<file path="src/rtl/lsf_histogram_accum.sv">
// LSF r-bin histogram accumulator: lazily-cleared bin counts, running maximum,
// and a drain mode that streams every non-empty bin before auto-clearing.
module lsf_histogram_accum #(
  parameter int N_BINS   = 128,
  parameter int BIN_W    = $clog2(N_BINS),
  parameter int CNT_W    = 4,
  parameter bit SATURATE = 1'b1
) (
  input  logic                   clk,
  input  logic                   rst_n,
  input  logic                   enable,
  input  logic                   clear,
  input  logic [BIN_W:0]         bin_tdata,
  input  logic                   bin_tvalid,
  output logic                   bin_tready,
  input  logic                   drain_start,
  output logic [BIN_W+CNT_W-1:0] rd_tdata,
  output logic                   rd_tvalid,
  input  logic                   rd_tready,
  output logic                   drain_done,
  output logic [BIN_W-1:0]       max_bin,
  output logic [CNT_W-1:0]       max_count,
  output logic                   max_vld
);
  typedef enum logic [1:0] {ACCUM, FLUSH, DRAIN} state_t;
  localparam logic [CNT_W-1:0] CNT_MAX = '1;

  state_t            state;
  logic              rdy_q;
  logic [CNT_W-1:0]  mem [N_BINS];
  logic [N_BINS-1:0] vflag;

  // one registered read port, shared by the hit path (ACCUM) and the drain scan
  logic [BIN_W-1:0]  rd_addr;
  logic [CNT_W-1:0]  rdq_cnt;
  logic              rdq_flag;

  logic [2:1]        vld_pipe;
  logic [BIN_W-1:0]  s1_bin, s2_bin;
  logic [CNT_W-1:0]  s2_cnt, s1_new, base_cnt;
  logic              s0_hit, fwd, base_flag, wr_en;

  logic [BIN_W-1:0]  scan_idx, p1_bin;
  logic              scan_act, p1_v, out_hold, drain_end;

  assign bin_tready = enable && rdy_q;
  assign s0_hit     = bin_tvalid && bin_tready && !bin_tdata[BIN_W];
  assign rd_addr    = (state == DRAIN) ? scan_idx : bin_tdata[BIN_W-1:0];
  assign out_hold   = rd_tvalid && !rd_tready;
  assign drain_end  = (state == DRAIN) && !scan_act && !p1_v && (!rd_tvalid || rd_tready);
  assign wr_en      = enable && vld_pipe[1] && !clear;

  // The S1 read raced the write of the hit now in S2; take its value instead.
  assign fwd = vld_pipe[2] && (s2_bin == s1_bin);

  always_comb begin
    base_cnt  = fwd ? s2_cnt : rdq_cnt;
    base_flag = fwd || rdq_flag;
    if (!base_flag)
      s1_new = CNT_W'(1);
    else if (SATURATE && base_cnt == CNT_MAX)
      s1_new = base_cnt;
    else
      s1_new = base_cnt + CNT_W'(1);
  end

  always_ff @(posedge clk) begin
    if (wr_en) mem[s1_bin] <= s1_new;
  end

  always_ff @(posedge clk or negedge rst_n) begin
    if (!rst_n)
      vflag <= '0;
    else if (enable) begin
      if (clear || drain_end) vflag <= '0;
      else if (vld_pipe[1])   vflag[s1_bin] <= 1'b1;
    end
  end

  always_ff @(posedge clk or negedge rst_n) begin
    if (!rst_n) begin
      state      <= ACCUM;
      rdy_q      <= 1'b0;
      vld_pipe   <= '0;
      s1_bin     <= '0;
      s2_bin     <= '0;
      s2_cnt     <= '0;
      rdq_cnt    <= '0;
      rdq_flag   <= 1'b0;
      scan_idx   <= '0;
      scan_act   <= 1'b0;
      p1_v       <= 1'b0;
      p1_bin     <= '0;
      rd_tvalid  <= 1'b0;
      rd_tdata   <= '0;
      drain_done <= 1'b0;
      max_bin    <= '0;
      max_count  <= '0;
      max_vld    <= 1'b0;
    end else if (enable) begin
      vld_pipe[1] <= s0_hit;
      vld_pipe[2] <= vld_pipe[1] && !clear;
      s1_bin      <= bin_tdata[BIN_W-1:0];
      s2_bin      <= s1_bin;
      s2_cnt      <= s1_new;
      if (state != DRAIN || !out_hold) begin
        rdq_cnt  <= mem[rd_addr];
        rdq_flag <= vflag[rd_addr] && !clear;
      end

      max_vld    <= 1'b0;
      drain_done <= 1'b0;
      if (clear || drain_end) begin
        max_bin   <= '0;
        max_count <= '0;
      end else if (vld_pipe[2] && s2_cnt > max_count) begin
        max_bin   <= s2_bin;
        max_count <= s2_cnt;
        max_vld   <= 1'b1;
      end

      case (state)
        ACCUM: begin
          if (drain_start && !clear) begin
            state <= FLUSH;
            rdy_q <= 1'b0;
          end else
            rdy_q <= 1'b1;
        end
        // only S1 still owes a memory write; S2 just updates the max
        FLUSH: begin
          if (clear) begin
            state <= ACCUM;
            rdy_q <= 1'b1;
          end else if (!vld_pipe[1]) begin
            state    <= DRAIN;
            scan_idx <= '0;
            scan_act <= 1'b1;
            p1_v     <= 1'b0;
          end
        end
        DRAIN: begin
          if (clear || drain_end) begin
            state      <= ACCUM;
            rdy_q      <= 1'b1;
            scan_act   <= 1'b0;
            p1_v       <= 1'b0;
            rd_tvalid  <= 1'b0;
            drain_done <= drain_end && !clear;
          end else if (!out_hold) begin
            p1_v      <= scan_act;
            p1_bin    <= scan_idx;
            rd_tvalid <= p1_v && rdq_flag;
            rd_tdata  <= {p1_bin, rdq_cnt};
            if (scan_act) begin
              scan_idx <= scan_idx + 1'b1;
              if (scan_idx == BIN_W'(N_BINS - 1)) scan_act <= 1'b0;
            end
          end
        end
        default: state <= ACCUM;
      endcase
    end
  end
endmodule

</file>
<file path="config.mk">
export PLATFORM = ihp-sg13g2
export DESIGN_NAME = lsf_histogram_accum
export DESIGN_NICKNAME = d
export VERILOG_FILES = /design/src/rtl/lsf_histogram_accum.sv
export SDC_FILE = /design/constraint.sdc
export NUM_CORES = 1
export LEC_CHECK = 0
export BUFFER_PORTS_ARGS = -buffer_cell sg13g2_buf_2
export CORE_ASPECT_RATIO = 1.25
export CORE_UTILIZATION = 35
export CTS_CLUSTER_SIZE = 8
export DETAILED_ROUTE_END_ITERATION = 8
export PLACE_DENSITY = 0.61
export SLEW_MARGIN = 20
export SYNTH_ARGS = -nofsm -noshare
export SYNTH_HDL_FRONTEND = slang
export SYNTH_SLANG_ARGS = --single-unit
</file>
<file path="constraint.sdc">
create_clock -name clk -period 2.1 [get_ports clk]
set_clock_uncertainty 0.2 [all_clocks]
set_input_delay 0.315 -clock clk [delete_from_list [all_inputs] [get_ports clk]]
set_output_delay 0.315 -clock clk [all_outputs]
set_load 0.02 [all_outputs]
</file>
; ---- After elaboration in Yosys (flattened, before gate mapping)
; Memories as Yosys holds them, arrays and structs flattened. A register that Yosys moved wholly into a read port is not among the register bits.
; Cells that the tools add are included.
[classes]
shifts = 0
multipliers = 0
n_addsub = 2
muxes = 49
n_reduce_logical = 43
div_mod_pow = 0
eq_ne = 17
bitwise_logic = 3
magnitude_cmp = 4
[ops]
columns = cell, count
row1 = 2-to-1 mux 128 bit, 2
row2 = OR 128 bit, 1
row3 = 2-to-1 mux 7 bit, 8
row4 = 2-to-1 mux 1 bit, 23
row5 = 2-to-1 mux 4 bit, 5
row6 = logical AND 1 bit, 17
row7 = less-than comparator 7 x 8 -> 1 bit (second input constant), 2
row8 = != test 2 bit (second input constant), 8
row9 = case mux 7 bit (2 select lines), 1
row10 = AND reduction 4 bit, 3
row11 = logical NOT 1 bit, 8
row12 = 2-to-1 mux 2 bit, 4
row13 = adder 7 x 1 -> 7 bit (second input constant), 1
row14 = binary-select mux 1 bit (select 7 bit), 1
row15 = demux 1 bit (select 7 bit), 1
row16 = equality test 7 bit, 1
row17 = equality test 7 bit (second input constant), 1
row18 = greater-or-equal comparator 7 x 1 -> 1 bit (second input constant), 1
row19 = AND reduction 7 bit, 1
row20 = case mux 2 bit (3 select lines), 1
row21 = AND reduction 2 bit, 3
row22 = nonzero test 2 bit, 3
row23 = AND reduction 5 bit, 1
row24 = adder 4 x 1 -> 4 bit (second input constant), 1
row25 = other kinds (14), 20
[word_totals]
n_memories = 1
mem_bits_rw = 512
ff_bits = 193
elab_cells = 137
romBits = 0
latch_bits = 0
[memory_table]
columns = memory, depth, word_bits, read_ports, rd_clocked_by_memory_dff, wr, line
row1 = mem, 128, 4, 1, 1, 1, 30  ; logic [CNT_W-1:0] mem [N_BINS];

; ---- Logic depth before layout (Yosys ltp)
; Gate-level depths: netlist (run 1).
[depth]
ltp_word = 7
ltp_mapped = 14
ltp_nobuf = 8

; ---- Worst setup path before layout (run 1)
; No wires, ideal clock.
[synth_path]
path_type = register -> register
from = register state[0]
to = register rdq_cnt[3] (read register of mem)
setup_ps = 124
required_ps = 1776
arrival_time_ps = 1571
path_stages_with_launch = 13
setup_slack_ps = 205
path_buffers = 5
synth_period_minus_slack_ps = 1895
path_cell_list = dfrbpq_1 buf_16 nand2b_2 buf_8 mux2_1 buf_4 buf_8 buf_4 mux4_1 mux2_1 a21o_1 a221oi_1 nor3_1
[synth_via]
elab_chain_cells = 3
[synth_lines]
columns = item, line
row1 = "start, declared", 28  ; state_t state;
row2 = "start signal, assigned", 82  ; state <= ACCUM;
row3 = "start signal, assigned", 125  ; state <= FLUSH;
row4 = "start signal, assigned", 133  ; state <= ACCUM;
row5 = != test 2 bit, 106  ; if (state != DRAIN || !out_hold) begin
row6 = logical OR 1 bit, 106
row7 = AND reduction 2 bit (no line), n/a
row8 = "end, declared", 35  ; logic [CNT_W-1:0] rdq_cnt;
; Several ways; a longest one is shown, not always the timed one.
; A chain may end at the register's enable or synchronous reset.

; ---- Worst setup path in the final report (run 1)
[layout_path]
from = register state[0]
to = register rdq_flag
[layout_via]
elab_chain_cells = 5
[layout_lines]
columns = item, line
row1 = equality test 2 bit, 48  ; assign rd_addr = (state == DRAIN) ? scan_idx : bin_tdata[BIN_W-1:0];
row2 = 2-to-1 mux 7 bit, 48
row3 = binary-select mux 1 bit (select 7 bit), 108  ; rdq_flag <= vflag[rd_addr] && !clear;
row4 = 2-to-1 mux 1 bit (implied by the code), 108
row5 = logical AND 1 bit, 108
row6 = "end signal, assigned", 108
row7 = "end, declared", 36  ; logic rdq_flag;
; Several ways; a longest one is shown, not always the timed one. The select of a mux whose other input is x is not followed.

==> results of run 1 <==
==> layout make-up <==
class | instances | area (um^2) | area share, %
multi-input combinational | 1859 | 24900 | 32.6
timing repair buffer | 675 | 7600 | 9.93
clock buffer | 114 | 5150 | 6.73
tie | 512 | 3720 | 4.86
sequential | 709 | 34700 | 45.4
inverter | 69 | 377 | 0.493
==> kinds of logic after synthesis <==
| kind of cell | count (synthesis) | synth area share, % |
|---|---|---|
| AO/OA/AOI/OAI | 335 | 5.20 |
| XOR/XNOR | 7 | 0.160 |
| buffers and inverters | 372 | 6.15 |
| flip-flops | 709 | 54.7 |
| multiplexers | 716 | 23.2 |
| other | 1 | 0.0114 |
| AND/OR/NAND/NOR | 801 | 10.6 |
==> metal layers <==
metal	global-route usage, %	vias to the layer above
Metal1	-	12400
Metal2	22.1	11600
Metal3	13.9	750
Metal5	0	-
Metal4	0.680	14
==> synth_stat cells (7+ instances only) <==
cell,number,area [um^2]
and2_1,29,263
buf_8,37,873
a22oi_1,46,499
a21o_1,11,140
mux4_1,86,3280
nor2_2,9,98.0
buf_4,39,566
buf_2,137,1240
nand2b_1,34,308
nand3_1,90,816
a21oi_1,168,1520
buf_1,85,617
nand3b_1,10,127
nand4_1,31,337
nor2_1,210,1520
dfrbpq_1,709,34700
nand2_1,255,1850
o21ai_1,84,762
a221oi_1,25,363
nor3_1,48,435
inv_1,68,370
nor2b_1,21,191
mux2_1,630,11400
xnor2_1,7,102
nand2_2,31,337
==> placed cells by master, fill, tap and decap left out, types with 33 or more instances in the layout <==
cell type and count:
buf_2 185, buf_1 330, nor3_1 48, nand2_1 249
nand2_2 37, mux4_1 86, tiehi 512, inv_1 68
nand2b_1 33, nand3_1 90, a22oi_1 46, buf_16 123
nor2_1 207, buf_8 98, a21oi_1 167, mux2_1 625
o21ai_1 84, buf_4 44, dfrbpq_1 708
==> stage by stage <==
step,instance area (um^2),setup WS [ns],instances,hold slack [ns]
2_1_floorplan,67200,0.205,3452,0.0594
3_3_place_gp,70700,-0.211,3793,0.0698
3_5_place_dp,70700,-0.185,3793,0.0734
4_1_cts,76300,-0.118,3930,0.00884
5_1_grt,76500,-0.221,3938,0.0125
6_report,76500,-0.121,3938,0.0767
==> sequential cells by signal, summed over array words and instances (netlist names) <==
signal and cells:
rd_tvalid 1, rdy_q 1, rd_tdata 11, s1_bin 7, drain_done 1, rdq_flag 1
p1_v 1, p1_bin 7, s2_cnt 4, vld_pipe 2, rdq_cnt 4, scan_idx 7
vflag 128, max_vld 1, s2_bin 7, max_bin 7, state 2, scan_act 1
max_count 4, mem 512
==> worst paths after layout <==
path | startpoint | end | slack, ns | cells after the start
worst max-delay path | state[0] | rdq_flag | -0.12 | 14
worst min-delay path | max_bin[0] | max_bin[0] | 0.08 | 2
worst max register to register | state[0] | rdq_flag | -0.12 | 14
worst min register to register | max_bin[0] | max_bin[0] | 0.08 | 2
max in group asynchronous | rst_n | vflag[112] | 0.63 | 5
min in group asynchronous | rst_n | vflag[87] | 0.43 | 2
==> report_power, final <==
group          internal, mW  switching (mW)
Sequential             18.8           0.220
Combinational          3.72            3.99
Clock                  7.84            4.11
==> worst max-delay path: stages, from the launching register on <==
cell and delay (ns):
dfrbpq_1 0.17, nand2b_2 0.16, buf_8 0.11, mux2_1 0.15, buf_8 0.11, buf_16 0.09, buf_2 0.09, buf_16 0.08
buf_8 0.07, mux2_1 0.15, mux4_1 0.19, mux2_1 0.15, a221oi_1 0.18, nand3b_1 0.12, o21ai_1 0.07
==> what timing repair did <==
action / CTS / global route
resized for setup: 29 / 23
hold buffers: 9 / 0
endpoints found under the hold margin: 9 / 0
setup buffers: 16 / 9
endpoints found under the setup margin: 7 / 104
pin swaps: 23 / 19
==> key figures, run 1 <==
Status
  • Run status: complete, but fails checks
  • Failing checks: max-fanout violations, negative setup slack

Detailed routing
  • Vias: 24800
  • Metal4 WL: 7960 um
  • First-pass detailed-route iteration total: 5
  • Metal3 wire len: 63500 um
  • WL Metal2: 76700 um
  • DRC Markers: 0
  • Total Routed Length: 148000 um
  • Post-DRT Antenna Nets: 0
  • Wirelength per Cell: 37.6 um
  • Top Metal Used: Metal5
  • Vias/cell: 6.31
  • Initial drt markers: 1596

Worst setup path
  • CP startpoint kind: flop
  • Worst Path Required: 2.13 ns
  • CP Max Fanout: 6
  • Crit path DAT: 2.25 ns
  • Setup crit end kind: flop
  • Critical path type: flop to flop

Synth
  • Synth Warn #: 1
  • Mapped cell area: 63500 um^2
  • Syn avg cell area: 21.6 um^2
  • Fraction of the yosys area taken by sequential cells: 54.7%
  • Synth Instances: 2941
  • Post-synth top flop: dfrbpq_1
  • Synth unique cells: 39
  • Post-synthesis register bit count: 709

Floorplanning
  • TAP cells: 0
  • Die width: 416 um
  • Die Ht: 511 um
  • Core region area: 180000 um^2
  • Initial Util: 35.3%
  • Die area: 213000 um^2
  • Num rows: 125
  • I/O pin count: 41

Power and ir drop
  • Tot Pwr: 38.7 mW
  • LEAKAGE: 6970 nW
  • Worst VDD drop: 20.1 mV
  • Cell Pwr Density: 506 nW/um^2

Timing
  • Final period utilization: 106%
  • Setup_tns: -0.510 ns
  • Fin. max-slew vios: 0
  • Final setup margin: -0.121 ns
  • Final min period: 2.22 ns
  • Max-fanout violation count: 1
  • Hold Vio Cnt, Final: 0
  • Worst Tran Pin Value: 0.469 ns
  • Unrepaired setup endpoints after global routing: true
  • Worst rel slew slack: 81.3%
  • Final setup vio count: 5
  • Peak Freq: 450 MHz

CTS
  • Total CTS buffers: 106
  • H-tree levels: 4
  • CTS tree: built
  • Clock-pin slew on the worst setup and hold paths: 0.03 ns
  • Root buf cell: buf_16
  • CTS max path bufs: 3
  • Clock sink count: 709
  • Worst skew pair latency: 0.35 ns

GRT
  • Vias in the first global route: 25800
  • Initial antenna violation count: 0
  • First-pass GRT wire length: 212000 um
  • Total grt overflow: 0
  • GRT Util Overall: 8.96%
  • Largest net degree at the start of global routing: 17

Placed design
  • Number of I/O port buffers: 40
  • Gpl congestion: 0.536
  • HPWL Detailed: 115000 um

Hold path
  • Worst hold path class: flop to flop

Layout
  • Filler cells: 10400
  • Final core occ: 42.5%
  • # nets final: 3947
  • ANT cells: 0
  • Layout cell share with drive strength beyond 1: 13.3%
  • P&R area growth vs syn: 20.5%

Run
  • Max-cap violation count: 0
Note: power is estimated with default switching activity, not from simulation.
==> run 2: changes to the inputs <==
- RECOVER_POWER: default -> 50
==> run 2 against run 1 <==
The flow still finishes with violations (max-fanout violations, negative setup slack). Worst setup slack better by 0.0014 ns. Sequential power hardly changed. Combinational power hardly changed. Clock-buffer cell count stayed put. Largest power group unchanged. Highest routed layer unchanged.
==> key figures, run 2 (synthesized netlist as in run 1, its figures left out) <==
Timing
  • Setup_tns: -0.471 ns
  • Final min period: 2.22 ns
  • Final period utilization: 106%
  • Fin. max-slew vios: 0
  • Worst Tran Pin Value: 0.490 ns
  • Peak Freq: 450 MHz
  • Max-fanout violation count: 1
  • Final setup vio count: 5
  • Unrepaired setup endpoints after global routing: true
  • Hold slack: 0.0756 ns
  • Worst rel slew slack: 80.5%
  • Hold Vio Cnt, Final: 0
  • Final setup margin: -0.120 ns

Detailed routing
  • WL Metal2: 77200 um
  • DRC Markers: 0
  • Wirelength per Cell: 37.6 um
  • Top Metal Used: Metal5
  • Total Routed Length: 148000 um
  • Vias/cell: 6.33
  • Metal4 WL: 7350 um
  • First-pass detailed-route iteration total: 5
  • Metal3 wire len: 63600 um
  • Post-DRT Antenna Nets: 0
  • Initial drt markers: 1540
  • Vias: 24900

Layout
  • Most flops, register: mem
  • Final core occ: 42.5%
  • Filler cells: 10500
  • Largest register FFs: 512
  • # nets final: 3947
  • Non-Filler Instances: 3938
  • Biggest regs: mem x512, vflag x128, rd_tdata x11
  • ANT cells: 0
  • Leading cell type in the layout, fill and taps excluded: dfrbpq_1
  • P&R area growth vs syn: 20.4%
  • Layout cell share with drive strength beyond 1: 12.4%
  • Most frequent cells in the layout: 709 x dfrbpq_1, 625 x mux2_1, 512 x tiehi, 364 x buf_1, 249 x nand2_1

Floorplanning
  • Die area: 213000 um^2
  • Num rows: 125
  • I/O pin count: 41
  • Core region area: 180000 um^2
  • Initial Util: 35.3%
  • Die Ht: 511 um
  • Die width: 416 um
  • TAP cells: 0

Status
  • Failing checks: max-fanout violations, negative setup slack
  • Run status: complete, but fails checks

Worst setup path
  • Critical path type: flop to flop
  • Max stage delay on crit path: 0.19 ns
  • Delay-heaviest family, CP: multiplexers
  • Worst Path Required: 2.13 ns
  • Slowest cell on the critical path: mux4_1
  • CP Max Fanout: 6
  • CP bufs+invs: 6
  • CP startpoint kind: flop
  • Critical-path cell list: nand2b_2 > buf_8 > mux2_1 > buf_8 > buf_16 > buf_2 > buf_16 > buf_8 > mux2_1 > mux4_1 > mux2_1 > a221oi_1 > nand3b_1 > o21ai_1
  • Setup crit end kind: flop
  • Crit path DAT: 2.25 ns

CTS
  • CTS tree: built
  • Worst skew pair latency: 0.35 ns
  • Clock sink count: 709
  • H-tree levels: 4
  • Root buf cell: buf_16
  • Clock-pin slew on the worst setup and hold paths: 0.03 ns
  • CTS max path bufs: 3
  • Total CTS buffers: 106

Power and ir drop
  • Net Sw Frac: 21.5%
  • LEAKAGE: 6970 nW
  • Worst VDD drop: 19.9 mV
  • Int Pwr: 30.4 mW
  • Seq pwr share: 49.2%
  • Comb pwr share: 19.9%
  • Clock power share: 30.9%
  • Psw: 8.33 mW
  • Cell Pwr Density: 507 nW/um^2

Placed design
  • Number of I/O port buffers: 40
  • Gpl congestion: 0.536
  • Placed insts: 3793
  • Setup WS pre-CTS: -0.185 ns
  • HPWL Detailed: 115000 um

GRT
  • Initial antenna violation count: 0
  • Largest net degree at the start of global routing: 17
  • Total grt overflow: 0
  • First-pass GRT wire length: 212000 um
  • GRT Util Overall: 8.96%
  • Vias in the first global route: 25800

Run
  • Max-cap violation count: 0

Hold path
  • Worst hold path class: flop to flop
-- run 2: cell count changes in the layout (fill, tap and decap cells not counted) --
cell	delta
buf_4	-2
dfrbpq_2	-1
dfrbpq_1	+1
buf_1	+34
buf_2	-32
-- run 2: power groups by stage --
stage	Combinational [mW]	Clock, mW	Sequential, mW
CTS	7.63	12.0	19.1
global placement	7.43	0	19.2
floorplan	4.54	0	19.1
detailed placement	7.44	0	19.2
global route	8.15	12.5	19.1
finish	7.71	12.0	19.1
-- run 2: what timing repair did --
item | in CTS | in global routing
pin swaps | 23 | 19
endpoints found under the setup margin | 7 | 104
setup buffers | 16 | 9
hold endpoints to repair | 9 | 0
hold buffers | 9 | 0
gates resized for setup | 29 | 23
-- run 2: layer usage --
metal	vias to the layer above	track usage, %
Metal1	12400	-
Metal2	11700	22.1
Metal3	717	13.9
Metal4	11	0.680
Metal5	-	0
-- run 2: worst paths after layout --
path                                  from    endpoint  slack (ns)  depth (start not counted)
worst max-delay path              state[0]    rdq_flag       -0.12                         14
worst min-delay path            max_bin[0]  max_bin[0]        0.08                          2
max in group asynchronous            rst_n  vflag[112]        0.36                          5
worst min register to register  max_bin[0]  max_bin[0]        0.08                          2
worst max register to register    state[0]    rdq_flag       -0.12                         14
min in group asynchronous            rst_n   vflag[87]        0.49                          2
-- run 2: metrics by stage --
| step | total power [mW] | area [um^2] |
|---|---|---|
| after global routing | 39.7 | 76400 |
| after CTS | 38.7 | 76300 |
| after detailed placement | 26.7 | 70700 |
| final | 38.7 | 76400 |
| after global placement | 26.6 | 70700 |
| after floorplan | 23.7 | 67200 |
-- run 2: final cells by class --
type | count | area, um^2 | area share [%]
flip-flops and latches | 709 | 34700 | 45.4
inverters | 69 | 377 | 0.494
tie cells | 512 | 3720 | 4.86
repair buffers | 675 | 7530 | 9.85
clock buffers | 114 | 5150 | 6.74
multi-input cells | 1859 | 24900 | 32.6
-- run 2: worst min-delay path, cell delays in order, from the launching register on --
cell,delay [ns]
dfrbpq_1,0.17
nand2_1,0.03
o21ai_1,0.04
==> run 3: changes to the inputs <==
- TNS_END_PERCENT: default -> 20
==> run 3 against run 2 <==
The flow still finishes with violations (max-fanout violations, negative setup slack). Clock power barely moved. Core utilization is 0.32 points lower. Clock-buffer cell count stayed put. Global-route usage about the same. Non-clock buffer count is 13 lower. Flip-flop and latch count unchanged. First-iteration DRC count increased by 1.6%. Register-to-register slack is essentially flat. Critical path type unchanged. Critical endpoint is now rdq_cnt[2]. Largest cell class unchanged.
==> key figures, run 3 (synthesized netlist as in run 1, its figures left out) <==
Detailed routing
  • Metal4 WL: 7510 um
  • Vias/cell: 6.33
  • First-pass detailed-route iteration total: 5
  • Wirelength per Cell: 37.7 um
  • Total Routed Length: 148000 um
  • Post-DRT Antenna Nets: 0
  • Vias: 24800
  • Metal3 wire len: 63600 um
  • DRC Markers: 0
  • Initial drt markers: 1565
  • WL Metal2: 76800 um

Floorplanning
  • Initial Util: 35.3%
  • Die area: 213000 um^2
  • Core region area: 180000 um^2
  • Die Ht: 511 um
  • TAP cells: 0
  • Num rows: 125
  • I/O pin count: 41
  • Die width: 416 um

Layout
  • Largest register FFs: 512
  • Filler cells: 10500
  • ANT cells: 0
  • Multi-input combinational cell area: 24900 um^2
  • Layout cell share with drive strength beyond 1: 11.6%
  • P&R area growth vs syn: 19.5%
  • # nets final: 3934
  • Most flops, register: mem
  • Leading cell type in the layout, fill and taps excluded: dfrbpq_1
  • Biggest regs: mem x512, vflag x128, rd_tdata x11
  • Most frequent cells in the layout: 709 x dfrbpq_1, 627 x mux2_1, 512 x tiehi, 376 x buf_1, 251 x nand2_1
  • Register area: 34700 um^2

Timing
  • Hold slack: 0.0756 ns
  • Worst Tran Pin Value: 0.389 ns
  • Fin. max-slew vios: 0
  • Final setup margin: -0.127 ns
  • Hold Vio Cnt, Final: 0
  • Setup_tns: -1.40 ns
  • Final min period: 2.23 ns
  • Worst rel slew slack: 84.5%
  • Final setup vio count: 50
  • Peak Freq: 449 MHz
  • Unrepaired setup endpoints after global routing: true
  • Max-fanout violation count: 1
  • Final period utilization: 106%

GRT
  • First-pass GRT wire length: 212000 um
  • Total grt overflow: 0
  • GRT Util Overall: 8.95%
  • Vias in the first global route: 25700
  • Largest net degree at the start of global routing: 17
  • Initial antenna violation count: 0

Worst setup path
  • CP Max Fanout: 8
  • Slowest cell on the critical path: mux4_1
  • Critical-path cell list: nand2b_2 > buf_8 > mux2_1 > buf_8 > buf_16 > buf_2 > buf_16 > mux4_1 > a22oi_1 > inv_1 > nor4_2 > or3_1 > nor4_2
  • CP startpoint kind: flop
  • Worst Path Required: 2.12 ns
  • CP bufs+invs: 6
  • Critical path type: flop to flop
  • Delay-heaviest family, CP: simple AND/OR/NAND/NOR gates
  • Max stage delay on crit path: 0.28 ns
  • Setup crit end kind: flop
  • Crit path DAT: 2.25 ns

Power and ir drop
  • Psw: 8.28 mW
  • Comb pwr share: 19.4%
  • Worst VDD drop: 20.0 mV
  • Cell Pwr Density: 507 nW/um^2
  • Clock power share: 31.0%
  • Tot Pwr: 38.5 mW
  • LEAKAGE: 6990 nW
  • Int Pwr: 30.2 mW
  • Net Sw Frac: 21.5%
  • Seq pwr share: 49.5%

Status
  • Run status: complete, but fails checks
  • Failing checks: max-fanout violations, negative setup slack

CTS
  • CTS max path bufs: 3
  • Clock sink count: 709
  • Root buf cell: buf_16
  • H-tree levels: 4
  • Total CTS buffers: 106
  • Worst skew pair latency: 0.35 ns
  • Clock-pin slew on the worst setup and hold paths: 0.03 ns
  • CTS tree: built

Placed design
  • Gpl congestion: 0.536
  • HPWL Detailed: 115000 um
  • Number of I/O port buffers: 40

Run
  • Max-cap violation count: 0

Hold path
  • Worst hold path class: flop to flop
## run 3: cell count changes in the layout (fill, tap and decap cells not counted), sizes merged
cell and delta:
buf -14, dlygate4sd2 +1
## run 3: cell type report
class                           instances  area share, %
Multi-Input combinational cell       1859           32.8
Tie cell                              512           4.90
Clock buffer                          114           6.79
Sequential cell                       709           45.8
Inverter                               69          0.495
Timing Repair Buffer                  662           9.20
## run 3: power groups by stage
stage	sequential, mW	clock, mW	combinational (mW)
finish	19.1	12.0	7.48
floorplan	19.1	0	4.54
global placement	19.2	0	7.43
global route	19.1	12.5	7.93
detailed placement	19.2	0	7.44
CTS	19.1	12.0	7.55
## run 3: worst min-delay path: stages (launching register included)
cell and delay (ns):
dfrbpq_1 0.17, nand2_1 0.03, o21ai_1 0.04
## run 3: path summary, 6_finish.rpt
path                            start  slack (ns)  depth (start not counted)    endpoint
setup reg to reg             state[0]       -0.13                         13  rdq_cnt[2]
hold reg to reg            max_bin[0]        0.08                          2  max_bin[0]
hold / removal             max_bin[0]        0.08                          2  max_bin[0]
setup / recovery             state[0]       -0.13                         13  rdq_cnt[2]
min in group asynchronous       rst_n        0.51                          2   vflag[87]
max in group asynchronous       rst_n        0.33                          5  vflag[112]
## run 3: stage by stage
step,cell area [um^2],setup slack [ns],util [%],std cells
2_1_floorplan,67200,0.205,-,3452
3_3_place_gp,70700,-0.211,39.3,3793
3_5_place_dp,70700,-0.185,39.3,3793
4_1_cts,76200,-0.124,42.4,3925
5_1_grt,75900,-0.233,42.2,3925
6_report,75900,-0.127,42.2,3925
## run 3: layer usage
| layer | part of all wire [%] | track usage, % | vias to the layer above |
|---|---|---|---|
| Metal5 | 0.0061 | 0 | - |
| Metal2 | 52 | 22.0 | 11700 |
| Metal3 | 43 | 13.8 | 689 |
| Metal1 | - | - | 12400 |
| Metal4 | 5.1 | 0.680 | 4 |
## run 3: what timing repair did
action / in CTS / in global routing
pin swaps: 11 / 13
endpoints found under the hold margin: 9 / 0
setup buffers: 10 / 1
hold buffers: 9 / 0
setup endpoints to repair: 7 / 104
gates resized for setup: 12 / 22
